`config.mk`:
```
export PLATFORM = asap7
export DESIGN_NAME = nn_sequencer_flat
export DESIGN_NICKNAME = d
export VERILOG_FILES = /design/src/rtl/nn_pkg.sv /design/src/rtl/nn_sequencer_if.sv /design/src/rtl/nn_sequencer_ready_watchdog.sv /design/src/rtl/nn_sequencer.sv /design/src/flat_wrapper.sv
export SDC_FILE = /design/constraint.sdc
export NUM_CORES = 1
export LEC_CHECK = 0
export ABC_CLOCK_PERIOD_IN_PS = 260
export BUFFER_PORTS_ARGS = -buffer_cell BUFx4_ASAP7_75t_R
export CAP_MARGIN = 20
export CORE_MARGIN = 1
export CORE_UTILIZATION = 45
export CORNER = BC
export CTS_CLUSTER_SIZE = 28
export DETAILED_ROUTE_END_ITERATION = 7
export GPL_TIMING_DRIVEN = 0
export PLACE_DENSITY = 0.7
export SLEW_MARGIN = 10
export SYNTH_ARGS = -nofsm -noshare
export SYNTH_HDL_FRONTEND = slang
export SYNTH_SLANG_ARGS = --single-unit
```
`constraint.sdc`:
```
# times in ps, capacitances in fF
create_clock -name clk -period 260 [get_ports clk]
set_input_delay 52 -clock clk [delete_from_list [all_inputs] [get_ports clk]]
set_output_delay 52 -clock clk [all_outputs]
set_load 2 [all_outputs]
```
`src/rtl/nn_pkg.sv`:
```
`default_nettype none
// ============================================================================
//  Module      : nn_pkg
//  Description : Shared types and constants for the neural-network inference
//                sequencer. It holds the state encoding, the pass-select codes
//                for ctrl_w_b_data_neuron and the layer geometry.
//  Revision    : 1.0 - initial release
// ============================================================================
package nn_pkg;

    localparam int NEURON_COUNT  = 10;
    localparam int H_NODE_NUMBER = 20;
    localparam int O_NODE_NUMBER = 10;

    localparam logic [1:0] CTRL_H1  = 2'b00;
    localparam logic [1:0] CTRL_H2  = 2'b01;
    localparam logic [1:0] CTRL_OUT = 2'b10;

    typedef enum logic [3:0] {
        ST_IDLE     = 4'd0,
        ST_H1_START = 4'd1,
        ST_H1_WAIT  = 4'd2,
        ST_H1_LOAD  = 4'd3,
        ST_H2_START = 4'd4,
        ST_H2_WAIT  = 4'd5,
        ST_H2_LOAD  = 4'd6,
        ST_O_START  = 4'd7,
        ST_O_WAIT   = 4'd8,
        ST_ARGMAX   = 4'd9,
        ST_NEXT     = 4'd10,
        ST_DONE     = 4'd11
    } state_t;

    // Pass select is a pure function of the state, so it cannot change
    // partway through a phase.
    function automatic logic [1:0] pass_ctrl(input state_t s);
        logic [1:0] c;
        c = CTRL_H1;
        case (s)
            ST_H2_START, ST_H2_WAIT, ST_H2_LOAD:         c = CTRL_H2;
            ST_O_START, ST_O_WAIT, ST_ARGMAX:            c = CTRL_OUT;
            default:                                     c = CTRL_H1;
        endcase
        return c;
    endfunction

endpackage : nn_pkg
`default_nettype wire

```
`src/rtl/nn_sequencer_if.sv`:
```
`default_nettype none
// ============================================================================
//  Module      : nn_sequencer_if
//  Description : Control/status bundle between the sequencer (master) and the
//                datapath / host side (slave).
//  Signals     : start, ready[9:0], max_index[4:0], label[4:0]   -> sequencer
//                startNeurons, ctrl_w_b_data_neuron[1:0], ld_regs1, ld_regs2,
//                enMax, dataGroupNumber[10:0], busy, done, err,
//                result_valid, result_index[4:0]                 <- sequencer
//                correct_count[10:0] only with NN_ACCURACY_COUNT_EN defined
//  Revision    : 1.0 - initial release
// ============================================================================
interface nn_sequencer_if
    import nn_pkg::*;
();
    logic                    start;
    logic [NEURON_COUNT-1:0] ready;
    logic [4:0]              max_index;
    logic [4:0]              label;

    logic                    startNeurons;
    logic [1:0]              ctrl_w_b_data_neuron;
    logic                    ld_regs1;
    logic                    ld_regs2;
    logic                    enMax;
    logic [10:0]             dataGroupNumber;
    logic                    busy;
    logic                    done;
    logic                    err;
    logic                    result_valid;
    logic [4:0]              result_index;
`ifdef NN_ACCURACY_COUNT_EN
    logic [10:0]             correct_count;
`endif

    modport master (
        input  start, ready, max_index, label,
`ifdef NN_ACCURACY_COUNT_EN
        output correct_count,
`endif
        output startNeurons, ctrl_w_b_data_neuron, ld_regs1, ld_regs2, enMax,
               dataGroupNumber, busy, done, err, result_valid, result_index
    );

    modport slave (
        output start, ready, max_index, label,
`ifdef NN_ACCURACY_COUNT_EN
        input  correct_count,
`endif
        input  startNeurons, ctrl_w_b_data_neuron, ld_regs1, ld_regs2, enMax,
               dataGroupNumber, busy, done, err, result_valid, result_index
    );

endinterface : nn_sequencer_if
`default_nettype wire

```
`src/rtl/nn_sequencer_ready_watchdog.sv`:
```
`default_nettype none
// ============================================================================
//  Module      : nn_ready_watchdog
//  Description : Wait-cycle counter shared by the three WAIT states. It masks
//                ready in the first wait cycle (bits may still be left over
//                from the previous pass) and flags a timeout in the wait
//                cycle numbered READY_TIMEOUT when ready is still not seen.
//  Ports       : clk, rst_n       clock, async active-low reset
//                clr_i            restart the count (START states)
//                en_i             a WAIT state is active
//                ready_i[9:0]     neuron ready bits
//                ready_ok_o       all ready, outside the masked first cycle
//                timeout_o        last allowed wait cycle without ready
//  Revision    : 1.0 - initial release
// ============================================================================
module nn_ready_watchdog
    import nn_pkg::*;
#(
    parameter int READY_TIMEOUT = 255
) (
    input  logic                    clk,
    input  logic                    rst_n,
    input  logic                    clr_i,
    input  logic                    en_i,
    input  logic [NEURON_COUNT-1:0] ready_i,
    output logic                    ready_ok_o,
    output logic                    timeout_o
);

    localparam int             CNT_W    = $clog2(READY_TIMEOUT + 1);
    localparam logic [CNT_W-1:0] LAST_CNT = CNT_W'(READY_TIMEOUT - 1);

    // Holds (wait cycle number - 1) while a WAIT state is active.
    logic [CNT_W-1:0] cnt_q, cnt_d;

    always_comb begin
        cnt_d = cnt_q;
        if (clr_i) begin
            cnt_d = '0;
        end else if (en_i && (cnt_q != LAST_CNT)) begin
            cnt_d = cnt_q + 1'b1;
        end
    end

    always_ff @(posedge clk or negedge rst_n) begin
        if (!rst_n) begin
            cnt_q <= '0;
        end else begin
            cnt_q <= cnt_d;
        end
    end

    assign ready_ok_o = en_i && (cnt_q != '0) && (&ready_i);
    assign timeout_o  = en_i && (cnt_q == LAST_CNT) && !ready_ok_o;

endmodule : nn_ready_watchdog
`default_nettype wire

```
`src/rtl/nn_sequencer.sv`:
```
`default_nettype none
// ============================================================================
//  Module      : nn_sequencer
//  Description : Control FSM for the 62-20-10 inference datapath. Per sample it
//                runs hidden pass 0-9, hidden pass 10-19 and the output pass,
//                strobes ArgMax, captures the class index and moves on to the
//                next data group until SAMPLE_COUNT groups are classified.
//  Ports       : clk              rising-edge clock
//                rst_n            asynchronous active-low reset
//                bus (master)     control/status bundle, see nn_sequencer_if
//  Parameters  : SAMPLE_COUNT     data groups per run (1..2048)
//                READY_TIMEOUT    wait cycles allowed per pass
//  Option      : NN_ACCURACY_COUNT_EN adds correct_count (matches vs label)
//  Revision    : 1.0 - initial release
// ============================================================================
module nn_sequencer
    import nn_pkg::*;
#(
    parameter int SAMPLE_COUNT  = 750,
    parameter int READY_TIMEOUT = 255
) (
    input  logic           clk,
    input  logic           rst_n,
    nn_sequencer_if.master bus
);

    localparam logic [10:0] LAST_GROUP = 11'(SAMPLE_COUNT - 1);

    state_t      state_q, state_d;
    logic [10:0] group_q, group_d;
    logic        err_q, err_d;
    logic [4:0]  result_q, result_d;

    logic        wd_clr;
    logic        wd_en;
    logic        wd_ready_ok;
    logic        wd_timeout;
    logic        accept;

    nn_ready_watchdog #(
        .READY_TIMEOUT (READY_TIMEOUT)
    ) u_watchdog (
        .clk        (clk),
        .rst_n      (rst_n),
        .clr_i      (wd_clr),
        .en_i       (wd_en),
        .ready_i    (bus.ready),
        .ready_ok_o (wd_ready_ok),
        .timeout_o  (wd_timeout)
    );

    assign accept = ((state_q == ST_IDLE) || (state_q == ST_DONE)) && bus.start;

    // ------------------------------------------------------------------
    // Next-state logic
    // ------------------------------------------------------------------
    always_comb begin
        state_d = state_q;
        wd_clr  = 1'b0;
        wd_en   = 1'b0;
        case (state_q)
            ST_IDLE, ST_DONE: begin
                if (bus.start) state_d = ST_H1_START;
            end
            ST_H1_START: begin
                wd_clr  = 1'b1;
                state_d = ST_H1_WAIT;
            end
            ST_H1_WAIT: begin
                wd_en = 1'b1;
                if (wd_ready_ok)     state_d = ST_H1_LOAD;
                else if (wd_timeout) state_d = ST_DONE;
            end
            ST_H1_LOAD:  state_d = ST_H2_START;
            ST_H2_START: begin
                wd_clr  = 1'b1;
                state_d = ST_H2_WAIT;
            end
            ST_H2_WAIT: begin
                wd_en = 1'b1;
                if (wd_ready_ok)     state_d = ST_H2_LOAD;
                else if (wd_timeout) state_d = ST_DONE;
            end
            ST_H2_LOAD:  state_d = ST_O_START;
            ST_O_START: begin
                wd_clr  = 1'b1;
                state_d = ST_O_WAIT;
            end
            ST_O_WAIT: begin
                wd_en = 1'b1;
                if (wd_ready_ok)     state_d = ST_ARGMAX;
                else if (wd_timeout) state_d = ST_DONE;
            end
            ST_ARGMAX:   state_d = ST_NEXT;
            ST_NEXT: begin
                state_d = (group_q == LAST_GROUP) ? ST_DONE : ST_H1_START;
            end
            default:     state_d = ST_IDLE;
        endcase
    end

    // ------------------------------------------------------------------
    // Datapath registers next values
    // ------------------------------------------------------------------
    always_comb begin
        group_d  = group_q;
        err_d    = err_q;
        result_d = result_q;
        if (accept) begin
            group_d = '0;
            err_d   = 1'b0;
        end else begin
            if ((state_q == ST_NEXT) && (group_q != LAST_GROUP)) begin
                group_d = group_q + 11'd1;
            end
            if (wd_timeout) begin
                err_d = 1'b1;
            end
            if (state_q == ST_ARGMAX) begin
                result_d = bus.max_index;
            end
        end
    end

    always_ff @(posedge clk or negedge rst_n) begin
        if (!rst_n) begin
            state_q  <= ST_IDLE;
            group_q  <= '0;
            err_q    <= 1'b0;
            result_q <= '0;
        end else begin
            state_q  <= state_d;
            group_q  <= group_d;
            err_q    <= err_d;
            result_q <= result_d;
        end
    end

`ifdef NN_ACCURACY_COUNT_EN
    logic [10:0] correct_q, correct_d;

    always_comb begin
        correct_d = correct_q;
        if (accept) begin
            correct_d = '0;
        end else if ((state_q == ST_ARGMAX) && (bus.max_index == bus.label)
                     && (correct_q != 11'h7FF)) begin
            correct_d = correct_q + 11'd1;
        end
    end

    always_ff @(posedge clk or negedge rst_n) begin
        if (!rst_n) begin
            correct_q <= '0;
        end else begin
            correct_q <= correct_d;
        end
    end

    assign bus.correct_count = correct_q;
`else
    logic label_unused;
    assign label_unused = ^bus.label;
`endif

    // ------------------------------------------------------------------
    // Moore outputs
    // ------------------------------------------------------------------
    assign bus.startNeurons = (state_q == ST_H1_START) || (state_q == ST_H2_START)
                           || (state_q == ST_O_START);
    assign bus.ld_regs1             = (state_q == ST_H1_LOAD);
    assign bus.ld_regs2             = (state_q == ST_H2_LOAD);
    assign bus.enMax                = (state_q == ST_ARGMAX);
    assign bus.result_valid         = (state_q == ST_NEXT);
    assign bus.done                 = (state_q == ST_DONE);
    assign bus.busy                 = (state_q != ST_IDLE) && (state_q != ST_DONE);
    assign bus.ctrl_w_b_data_neuron = pass_ctrl(state_q);
    assign bus.dataGroupNumber      = group_q;
    assign bus.err                  = err_q;
    assign bus.result_index         = result_q;

endmodule : nn_sequencer
`default_nettype wire

```
`src/flat_wrapper.sv`:
```
// flat-port wrapper written by rule: the top's interface ports become plain ports
module nn_sequencer_flat import nn_pkg::*;
#(
    parameter int SAMPLE_COUNT  = 750,
    parameter int READY_TIMEOUT = 255
)
  (clk, rst_n, bus_start, bus_ready, bus_max_index, bus_label, bus_startNeurons, bus_ctrl_w_b_data_neuron, bus_ld_regs1, bus_ld_regs2, bus_enMax, bus_dataGroupNumber, bus_busy, bus_done, bus_err, bus_result_valid, bus_result_index);
  nn_sequencer_if bus_i ();
  input  logic clk;
  input  logic rst_n;
  input wire logic [$bits(bus_i.start)-1:0] bus_start;
  input wire logic [$bits(bus_i.ready)-1:0] bus_ready;
  input wire logic [$bits(bus_i.max_index)-1:0] bus_max_index;
  input wire logic [$bits(bus_i.label)-1:0] bus_label;
  output wire logic [$bits(bus_i.startNeurons)-1:0] bus_startNeurons;
  output wire logic [$bits(bus_i.ctrl_w_b_data_neuron)-1:0] bus_ctrl_w_b_data_neuron;
  output wire logic [$bits(bus_i.ld_regs1)-1:0] bus_ld_regs1;
  output wire logic [$bits(bus_i.ld_regs2)-1:0] bus_ld_regs2;
  output wire logic [$bits(bus_i.enMax)-1:0] bus_enMax;
  output wire logic [$bits(bus_i.dataGroupNumber)-1:0] bus_dataGroupNumber;
  output wire logic [$bits(bus_i.busy)-1:0] bus_busy;
  output wire logic [$bits(bus_i.done)-1:0] bus_done;
  output wire logic [$bits(bus_i.err)-1:0] bus_err;
  output wire logic [$bits(bus_i.result_valid)-1:0] bus_result_valid;
  output wire logic [$bits(bus_i.result_index)-1:0] bus_result_index;
  assign bus_i.start = bus_start;
  assign bus_i.ready = bus_ready;
  assign bus_i.max_index = bus_max_index;
  assign bus_i.label = bus_label;
  assign bus_startNeurons = bus_i.startNeurons;
  assign bus_ctrl_w_b_data_neuron = bus_i.ctrl_w_b_data_neuron;
  assign bus_ld_regs1 = bus_i.ld_regs1;
  assign bus_ld_regs2 = bus_i.ld_regs2;
  assign bus_enMax = bus_i.enMax;
  assign bus_dataGroupNumber = bus_i.dataGroupNumber;
  assign bus_busy = bus_i.busy;
  assign bus_done = bus_i.done;
  assign bus_err = bus_i.err;
  assign bus_result_valid = bus_i.result_valid;
  assign bus_result_index = bus_i.result_index;
  nn_sequencer #(.SAMPLE_COUNT(SAMPLE_COUNT), .READY_TIMEOUT(READY_TIMEOUT)) u_core (.clk(clk), .rst_n(rst_n), .bus(bus_i));
endmodule
```
Word level (Yosys, flattened, before mapping)

Cells that the tools add are included.

Bitwise logic cells: 1
Multiplexer cells: 16
Add/subtract/negate cells: 2
Divide/modulo/power cells: 0
Order comparisons: 0
Shift-type cells: 0
Multiply operators: 0
Reduce and logical (&&, ||, !) cells: 25
Equality and inequality tests: 17

Operators by type and width:

| operator                                                          | number |
|---|---|
| 4-bit case mux with 11 select lines                               | 1 |
| 4-bit two-way mux                                                 | 6 |
| 11-bit two-way mux                                                | 2 |
| 4-bit by 3-bit == test with 1-bit output, second input constant   | 4 |
| 4-bit == test, second input constant                              | 4 |
| 8-bit two-way mux                                                 | 2 |
| 3-bit OR reduction                                                | 4 |
| 11-bit by 1-bit adder with 11-bit output, second input constant   | 1 |
| 11-bit by 10-bit == test with 1-bit output, second input constant | 1 |
| 11-bit by 10-bit != test with 1-bit output, second input constant | 1 |
| 10-bit AND reduction                                              | 1 |
| 8-bit by 1-bit adder with 8-bit output, second input constant     | 1 |
| 4-bit by 2-bit == test with 1-bit output, second input constant   | 2 |
| 8-bit == test, second input constant                              | 1 |
| 1-bit logical AND                                                 | 8 |
| 8-bit != test, second input constant                              | 1 |
| 8-bit nonzero test                                                | 1 |
| 2-bit nonzero test                                                | 3 |
| 4-bit by 1-bit == test with 1-bit output, second input constant   | 1 |
| 4-bit logical NOT                                                 | 1 |
| 1-bit two-way mux                                                 | 4 |
| 4-bit != test, second input constant                              | 1 |
| 2-bit case mux with 2 select lines                                | 1 |
| 4-bit nonzero test                                                | 1 |
| 6 further kinds                                                   | 8 |

Word-level logic and storage cells: 66
Input port bits: 23
Memories: 0
Bits in latches: 0
Bits in writable memories: 0
Register bits: 29
Output and inout port bits: 26
Memory bits (read-only): 0

Depth between registers and ports, before layout

Gate-level depths: netlist of the first run.

Depth in word-level cells: 10
Gate-level depth with buffers: 8

Hierarchy

Synthesis of the first run repeated with hierarchy kept, for this count alone.

Cell total of the unflattened synthesis: 207
Area, all modules: 26.754 sq um

Modules (own cells, without submodules):

| module            | cells each | instances | sequential area each (sq um) | area each (sq um) |
|---|---|---|---|---|
| nn_sequencer      | 157        | 1         | 7.961                        | 19.931 |
| nn_ready_watchdog | 50         | 1         | 3.033                        | 6.823 |

Worst setup path before layout of the first run

OpenSTA, ideal clock, no wires.

Path kind: reg-to-reg
From: register u_core.state_q[1]
To: register u_core.u_watchdog.cnt_q[4]
Path buffers: 1
Cell stages (with the launch flop): 8
Data required time: 245.4 ps
Library setup time: 14.6 ps
Slack: 41.7 ps
Period minus slack after synthesis: 218.3 ps
Data arrival time: 203.8 ps
Path through: DFFASRHQNx1 BUFx6f XOR2x2 AND2x2 OAI21x1 OR5x1 XOR2x2 AND2x4

Cells in the longest elaborated chain, start to end: 5
Elaborated cells on any way between the ends: 13
Classes of those cells: eq/ne (6); mux (3); reduce/logical (4)

RTL lines:

| item                                                                   | line                              | RTL |
|---|---|---|
| from (decl)                                                            | nn_sequencer.sv:29                | `state_t state_q, state_d;` |
| from (signal assigned)                                                 | nn_sequencer.sv:132               | `state_q <= state_d;` |
| 4-bit by 2-bit == test with 1-bit output, or another cell as far along | nn_sequencer.sv:61                | `case (state_q)` |
| 3-bit OR reduction (no line)                                           | -                                 |  |
| 1-bit two-way mux                                                      | nn_sequencer.sv:61                |  |
| 1-bit logical AND                                                      | nn_sequencer_ready_watchdog.sv:40 | `end else if (en_i && (cnt_q != LAST_CNT)) begin` |
| 2-bit nonzero test (no line)                                           | -                                 |  |
| to (signal assigned)                                                   | nn_sequencer_ready_watchdog.sv:49 | `cnt_q <= cnt_d;` |
| to (decl)                                                              | nn_sequencer_ready_watchdog.sv:34 | `logic [CNT_W-1:0] cnt_q, cnt_d;` |

Parallel ways exist; a longest one is shown, timed or not.
A chain may end at the register's enable or synchronous reset.

Worst setup path after layout of the first run

From: register u_core.state_q[2]
To: output port bus_startNeurons

Cells in the longest elaborated chain, start to end: 3
Elaborated cells on any way between the ends: 5
Classes of those cells: eq/ne (3); reduce/logical (2)

RTL lines:

| item                                                                                                        | line                | RTL |
|---|---|---|
| 4-bit by 1-bit == test with 1-bit output / 4-bit by 3-bit == test with 1-bit output (equally long branches) | nn_sequencer.sv:169 | `assign bus.startNeurons = (state_q == ST_H1_START) \|\| (state_q == ST_H2_START)` |
| 1-bit logical OR                                                                                            | nn_sequencer.sv:169 |  |
| 1-bit logical OR (*)                                                                                        | nn_sequencer.sv:170 | `\|\| (state_q == ST_O_START);` |
| to (decl)                                                                                                   | flat_wrapper.sv:15  | `output wire logic [$bits(bus_i.startNeurons)-1:0] bus_startNeurons;` |

Mark *: on every way between the ends. The rest lies on a longest branch, timed or not.

==> out/results.tsv, run 1 <==
stage	metric	value	unit
detailed_routing	drtAntennaViolNets	0	
global_route	grt_max_degree	30	
clock_network	cts.htree.levels	2	
detailed_routing	top_layer	M5	
synth	ys_ff_latch	29	
floorplanning	core-area	57.56	sq um
power_and_ir_drop	p_leak	19.31	nW
power_and_ir_drop	powerDensity	23640	nW/um^2
clock_network	clk_pin_slew	21	ps
clock_network	cts_buffers	5	
sta	final_max_slew_viol_count	0	
clock_network	clk_latency	37	ps
synth	synth_top_cells_by_area	DFFASRHQNx1 (41%), AO21x1 (5.9%), AND2x2 (5.6%)	
synth	avgSynthCellArea	0.1337	sq um
synth	synth_flop_cell	DFFASRHQNx1	
sta	timing.setup.tns	0	ps
synth	ys_seq_area_share	41.32	%
setup_path	critPathLaunch	u_core.state_q[2]	
synth	synth-simple-area-share	28.55	%
sta	hold_viol	0	
synth	synthCells	199	
power_and_ir_drop	vdd_drop_max	4.580	mV
synth	synth_top_area_cell	DFFASRHQNx1	
sta	fin_crit_sh	96.11	%
sta	min_period	249.9	ps
sta	tightest_slew	55.76	ps
sta	skew	3.352	ps
synth	synth_area	26.61	sq um
clock_network	clockBufferDepth	2	
detailed_routing	num_vias	2067	
floorplanning	num_io_pins	49	
setup_path	reg2reg_to	u_core.u_watchdog.cnt_q[4]	
placed_design	gp_congestion	0.5121	
global_route	grt_pass1_vias	2061	
synth	synth_cell_types	33	
synth	ys_warn_count	1	
detailed_routing	drtIter0Drc	65	
synth	synth_top_area_share	41.32	%
sta	setup_ws	10.10	ps
detailed_routing	drc	0	
setup_path	critPathArrivalTime	198	ps
placed_design	place_ws	27.61	ps
cells_and_area	area_growth	31.95	%
synth	synthAdderAreaFrac	0	%
detailed_routing	vias_per_cell	6.134	
synth	synth-compound-area-share	15.45	%
detailed_routing	routedWlPerCell	1.561	um
setup_path	worstPathMaxFanout	10	
floorplanning	dieWidth	9.689	um
synth	synth_comb_area_leader	simple AND/OR/NAND/NOR gates	
detailed_routing	dr_wl_m3	260	um
sta	timing.slew.headroom	82.58	%
sta	fmax	4.002	GHz
floorplanning	fp.dieH	9.689	um
flow_run	max_cap_viol_count	0	
detailed_routing	firstDrtPassIters	3	
placed_design	io_buffers	43	
clock_network	cts_tree	done	
setup_path	critical_path_class	reg2out	
clock_network	root_buffer	BUFx2	
setup_path	crit_top_cell	BUFx3	
detailed_routing	m4_wirelength	64	um
floorplanning	start_util	46.22	%
setup_path	crit_slowest_cell	DFFASRHQNx1	
setup_path	worstSetupEndpointType	output port	
detailed_routing	wl	526	um
min_path	hold_class	in2async	
sta	rsz0062_at_grt	no	
setup_path	critical-path-max-stage-delay	51	ps
setup_path	rr_worst_depth	8	
setup_path	r2r_start	u_core.state_q[1]	
run_status	outcome	finished, final reports clean	
placed_design	place_hpwl	389.3	um
clock_network	cts.sinks	29	
global_route	overflow	0	
floorplanning	die_area	93.88	sq um
cells_and_area	antenna_cells	0	
setup_path	cp.required	208	ps
setup_path	reg2reg_slack	29	ps
synth	yosys-top-cells-count	DFFASRHQNx1 (29), INVx1 (29), AO21x1 (18), AND2x2 (17), AND3x1 (17)	
setup_path	worstSetupStartpointType	register	
global_route	grt_usage	7.565	%
cells_and_area	fin_nets	303	
global_route	grt_pass1_wl	904	um
cells_and_area	utilization	60.99	%
detailed_routing	m2_length	184	um
sta	setup_viol	0	
floorplanning	rows	28	
synth	async_flop_share	100.0	%
setup_path	path_cells	BUFx3, XNOR2x2, NAND2x1, AO21x1, BUFx3, INVx1, BUFx4	
cells_and_area	post_route_cells_drive_above_1_share	37.37	%
synth	synth-xor-area-share	6.740	%
==> worst max path at each step <==
stage / depth (start not counted) / slack [ps] / endpoint
after global routing: 4 / 3 / bus_enMax
after detailed placement: 4 / 28 / bus_enMax
after CTS: 6 / 0.3 / bus_startNeurons
after floorplan: 7 / 42 / u_core.u_watchdog.cnt_q[4]
final: 7 / 10 / bus_startNeurons
after global placement: 4 / 27 / bus_enMax
==> cells by family after synthesis <==
kind of cell / count (synthesis)
xor gates and xnor gates: 11
AOI/OAI and AO/OA: 39
DFF: 29
and+or+nand+nor: 81
other: 1
buffers and inverters: 38
==> state kept, by name (all words and copies together) (netlist names) <==
signal                      flops
u_core.bus.result_index         5
u_core.bus.dataGroupNumber     11
u_core.state_q                  4
u_core.bus.err                  1
u_core.u_watchdog.cnt_q         8
==> what timing repair did <==
item | CTS | global route
gates resized for setup | 1 | 2
setup buffers | 2 | 1
hold buffers | 0 | 0
cloned | 0 | 0
endpoints found under the setup margin | 2 | 2
==> area by class of cell <==
cell class	instances	area (sq um)
fill	343	22.45
multi-input combinational	131	13.52
sequential	29	10.99
timing repair buffer	46	4.651
tap	56	1.633
inverter	31	1.429
tie	29	1.268
clock buffer	8	0.9477
buffer	7	0.6707
==> stage by stage <==
step / instances / power, mW / area, sq um / hold WS (ps)
after floorplan: 227 / 0.5631 / 27.83 / 35.10
after global placement: 326 / 0.6715 / 33.85 / 51.54
after detailed placement: 326 / 0.6741 / 33.85 / 51.47
after CTS: 336 / 0.8270 / 34.99 / 22.97
after global routing: 337 / 0.8600 / 35.11 / 21.29
final: 337 / 0.8299 / 35.11 / 21.91
==> per-layer routing <==
metal / GRT usage (%) / vias to the layer above
M4: 3.378 / 23
M1: - / 811
M5: 2.302 / 0
M2: 16.00 / 1105
M3: 15.21 / 128
M7: 0 / -
M6: 0 / 0
==> worst max-delay path, delay by kind of cell (launching register included) <==
| family | cells | cell delay, ps |
|---|---|---|
| flops | 1 | 51 |
| xor+xnor | 1 | 25 |
| simple gates | 1 | 7 |
| buf+inv | 4 | 63 |
| compound gates | 1 | 14 |
==> power breakdown <==
part	switching, mW	internal, mW	total (mW)
Combinational	0.228	0.247	0.475
Sequential	0.0332	0.176	0.209
Clock	0.0601	0.0860	0.146
Total	0.321	0.509	0.830
==> cell usage in the layout, fill, tap and decap left out, types with 5 or more instances in the layout <==
cell,instances
INVx1,28
AND3x1,17
AO21x1,18
NOR2x1,5
OAI21x1,7
NAND2x1,8
TIEHIx1,29
OR3x1,7
DFFASRHQNx1,29
BUFx4,43
AND2x2,17
BUFx3,6
XNOR2x2,5
AND4x1,10
BUFx2,7
OR4x1,5
(Power assumes the default switching activity.)
==> run 2, diff against run 1 <==
Settings changed: PLACE_DENSITY 0.7 to 0.69, REMOVE_ABC_BUFFERS set to 1.
==> out/results.tsv, run 2 (synthesized netlist as in run 1, its figures left out) <==
stage	metric	value	unit
floorplanning	fp.dieH	9.689	um
setup_path	critPathArrivalTime	200	ps
flow_run	max_cap_viol_count	0	
power_and_ir_drop	p_comb_share	54.9	%
floorplanning	num_io_pins	49	
floorplanning	dieWidth	9.689	um
cells_and_area	fillers	340	
placed_design	gp_congestion	0.5304	
global_route	overflow	0	
run_status	outcome	finished, final reports clean	
sta	setup_viol	0	
cells_and_area	largest_register_ffs	11	
power_and_ir_drop	vdd_drop_max	4.786	mV
setup_path	cp.required	208	ps
placed_design	io_buffers	43	
clock_network	cts_tree	done	
cells_and_area	fin_nets	298	
cells_and_area	area_growth	30.19	%
clock_network	cts.htree.levels	2	
placed_design	place_ws	-0.4313	ps
floorplanning	rows	28	
detailed_routing	firstDrtPassIters	2	
sta	fin_crit_sh	97.09	%
cells_and_area	post_route_cells_drive_above_1_share	36.23	%
clock_network	root_buffer	BUFx2	
detailed_routing	vias_per_cell	6.133	
global_route	grt_pass1_wl	845	um
floorplanning	core-area	57.56	sq um
setup_path	worstSetupStartpointType	register	
clock_network	clockBufferDepth	2	
power_and_ir_drop	cell_internal_pwr	494.3	uW
cells_and_area	antenna_cells	0	
power_and_ir_drop	switching_share	38.92	%
clock_network	clk_pin_slew	23	ps
sta	fmax	3.962	GHz
global_route	grt_pass1_vias	1944	
power_and_ir_drop	p_leak	18.75	nW
global_route	grt_max_degree	30	
power_and_ir_drop	switchingPower	314.9	uW
sta	tightest_slew	70.20	ps
setup_path	rr_worst_depth	8	
min_path	hold_class	in2async	
sta	skew	3.845	ps
clock_network	cts.sinks	29	
cells_and_area	final_cell_mix	BUFx4 (43), DFFASRHQNx1 (29), TIEHIx1 (29)	
global_route	grt_usage	7.115	%
setup_path	worstSetupEndpointType	output port	
detailed_routing	drtAntennaViolNets	0	
sta	final_max_slew_viol_count	0	
setup_path	worstPathMaxFanout	13	
sta	hold_viol	0	
placed_design	place_hpwl	372.6	um
setup_path	critical_path_class	reg2out	
floorplanning	start_util	46.22	%
power_and_ir_drop	clkPwrFrac	18.1	%
floorplanning	die_area	93.88	sq um
clock_network	clk_latency	37	ps
cells_and_area	layout_commonest_cell	BUFx4	
detailed_routing	wl	506	um
detailed_routing	num_vias	2036	
detailed_routing	drtIter0Drc	38	
sta	min_period	252.4	ps
placed_design	place_area	33.20	sq um
sta	timing.slew.headroom	78.06	%
power_and_ir_drop	seqPwrFrac	27.0	%
cells_and_area	fin_area	34.64	sq um
sta	rsz0062_at_grt	no	
sta	timing.setup.tns	0	ps
sta	setup_ws	7.573	ps
detailed_routing	drc	0	
clock_network	cts_buffers	5	
detailed_routing	routedWlPerCell	1.524	um
power_and_ir_drop	powerDensity	23360	nW/um^2
power_and_ir_drop	power	809.3	uW
run 2: worst paths after layout:
kind / startpoint / to / slack, ps
max: u_core.state_q[1] / bus_startNeurons / 8
min: rst_n / u_core.bus.dataGroupNumber[7] / 21
max reg2reg: u_core.state_q[2] / u_core.bus.dataGroupNumber[9] / 12
min reg2reg: u_core.bus.dataGroupNumber[9] / u_core.bus.dataGroupNumber[9] / 52
max in group asynchronous: rst_n / u_core.bus.dataGroupNumber[1] / 223
min in group clk: bus_max_index[4] / u_core.bus.result_index[4] / 32
run 2: stage by stage:
| stage | instances | hold slack, ps | utilization, % |
|---|---|---|---|
| 6_report | 332 | 21.38 | 60.18 |
| 5_1_grt | 332 | 21.71 | 60.18 |
| 2_1_floorplan | 220 | 35.10 | - |
| 4_1_cts | 332 | 21.96 | 60.13 |
| 3_3_place_gp | 319 | 50.91 | 57.67 |
| 3_5_place_dp | 319 | 51.15 | 57.67 |
run 2: what timing repair did:
| action | in CTS | in global routing |
|---|---|---|
| setup buffers | 5 | 0 |
| hold buffers | 0 | 0 |
| pin swaps | 1 | 0 |
| setup endpoints to repair | 3 | 1 |
| gates resized for setup | 2 | 1 |
run 2: power groups by stage:
stage	combinational, mW	clock [mW]	sequential (mW)
6_report	0.444	0.146	0.219
5_1_grt	0.465	0.151	0.221
4_1_cts	0.445	0.147	0.218
3_5_place_dp	0.403	0	0.244
3_3_place_gp	0.402	0	0.245
2_1_floorplan	0.303	0	0.236
run 2: cell type report:
cell class / count / area, sq um / area share [%]
clock buffer: 8 / 0.9477 / 2.736
inverter: 31 / 1.429 / 4.125
multi-input combinational: 131 / 13.52 / 39.02
sequential: 29 / 10.99 / 31.73
tap: 56 / 1.633 / 4.714
tie: 29 / 1.268 / 3.662
timing repair buffer: 48 / 4.855 / 14.02
run 2: worst max-delay path, cell delays in order, from the launching register on:
cell and delay (ps):
DFFASRHQNx1 50, BUFx4f 23, XNOR2x2 28, NAND2x1 7, AO21x2 25, INVx1 8, BUFx4 20
run 2: per-layer routing:
metal	vias to the layer above	global-route usage, %	wire (um)
M5	0	2.020	19
M3	112	13.82	243
M2	1100	15.61	186
M1	801	-	-
M7	-	0	0
M6	0	0	0
M4	23	3.378	57
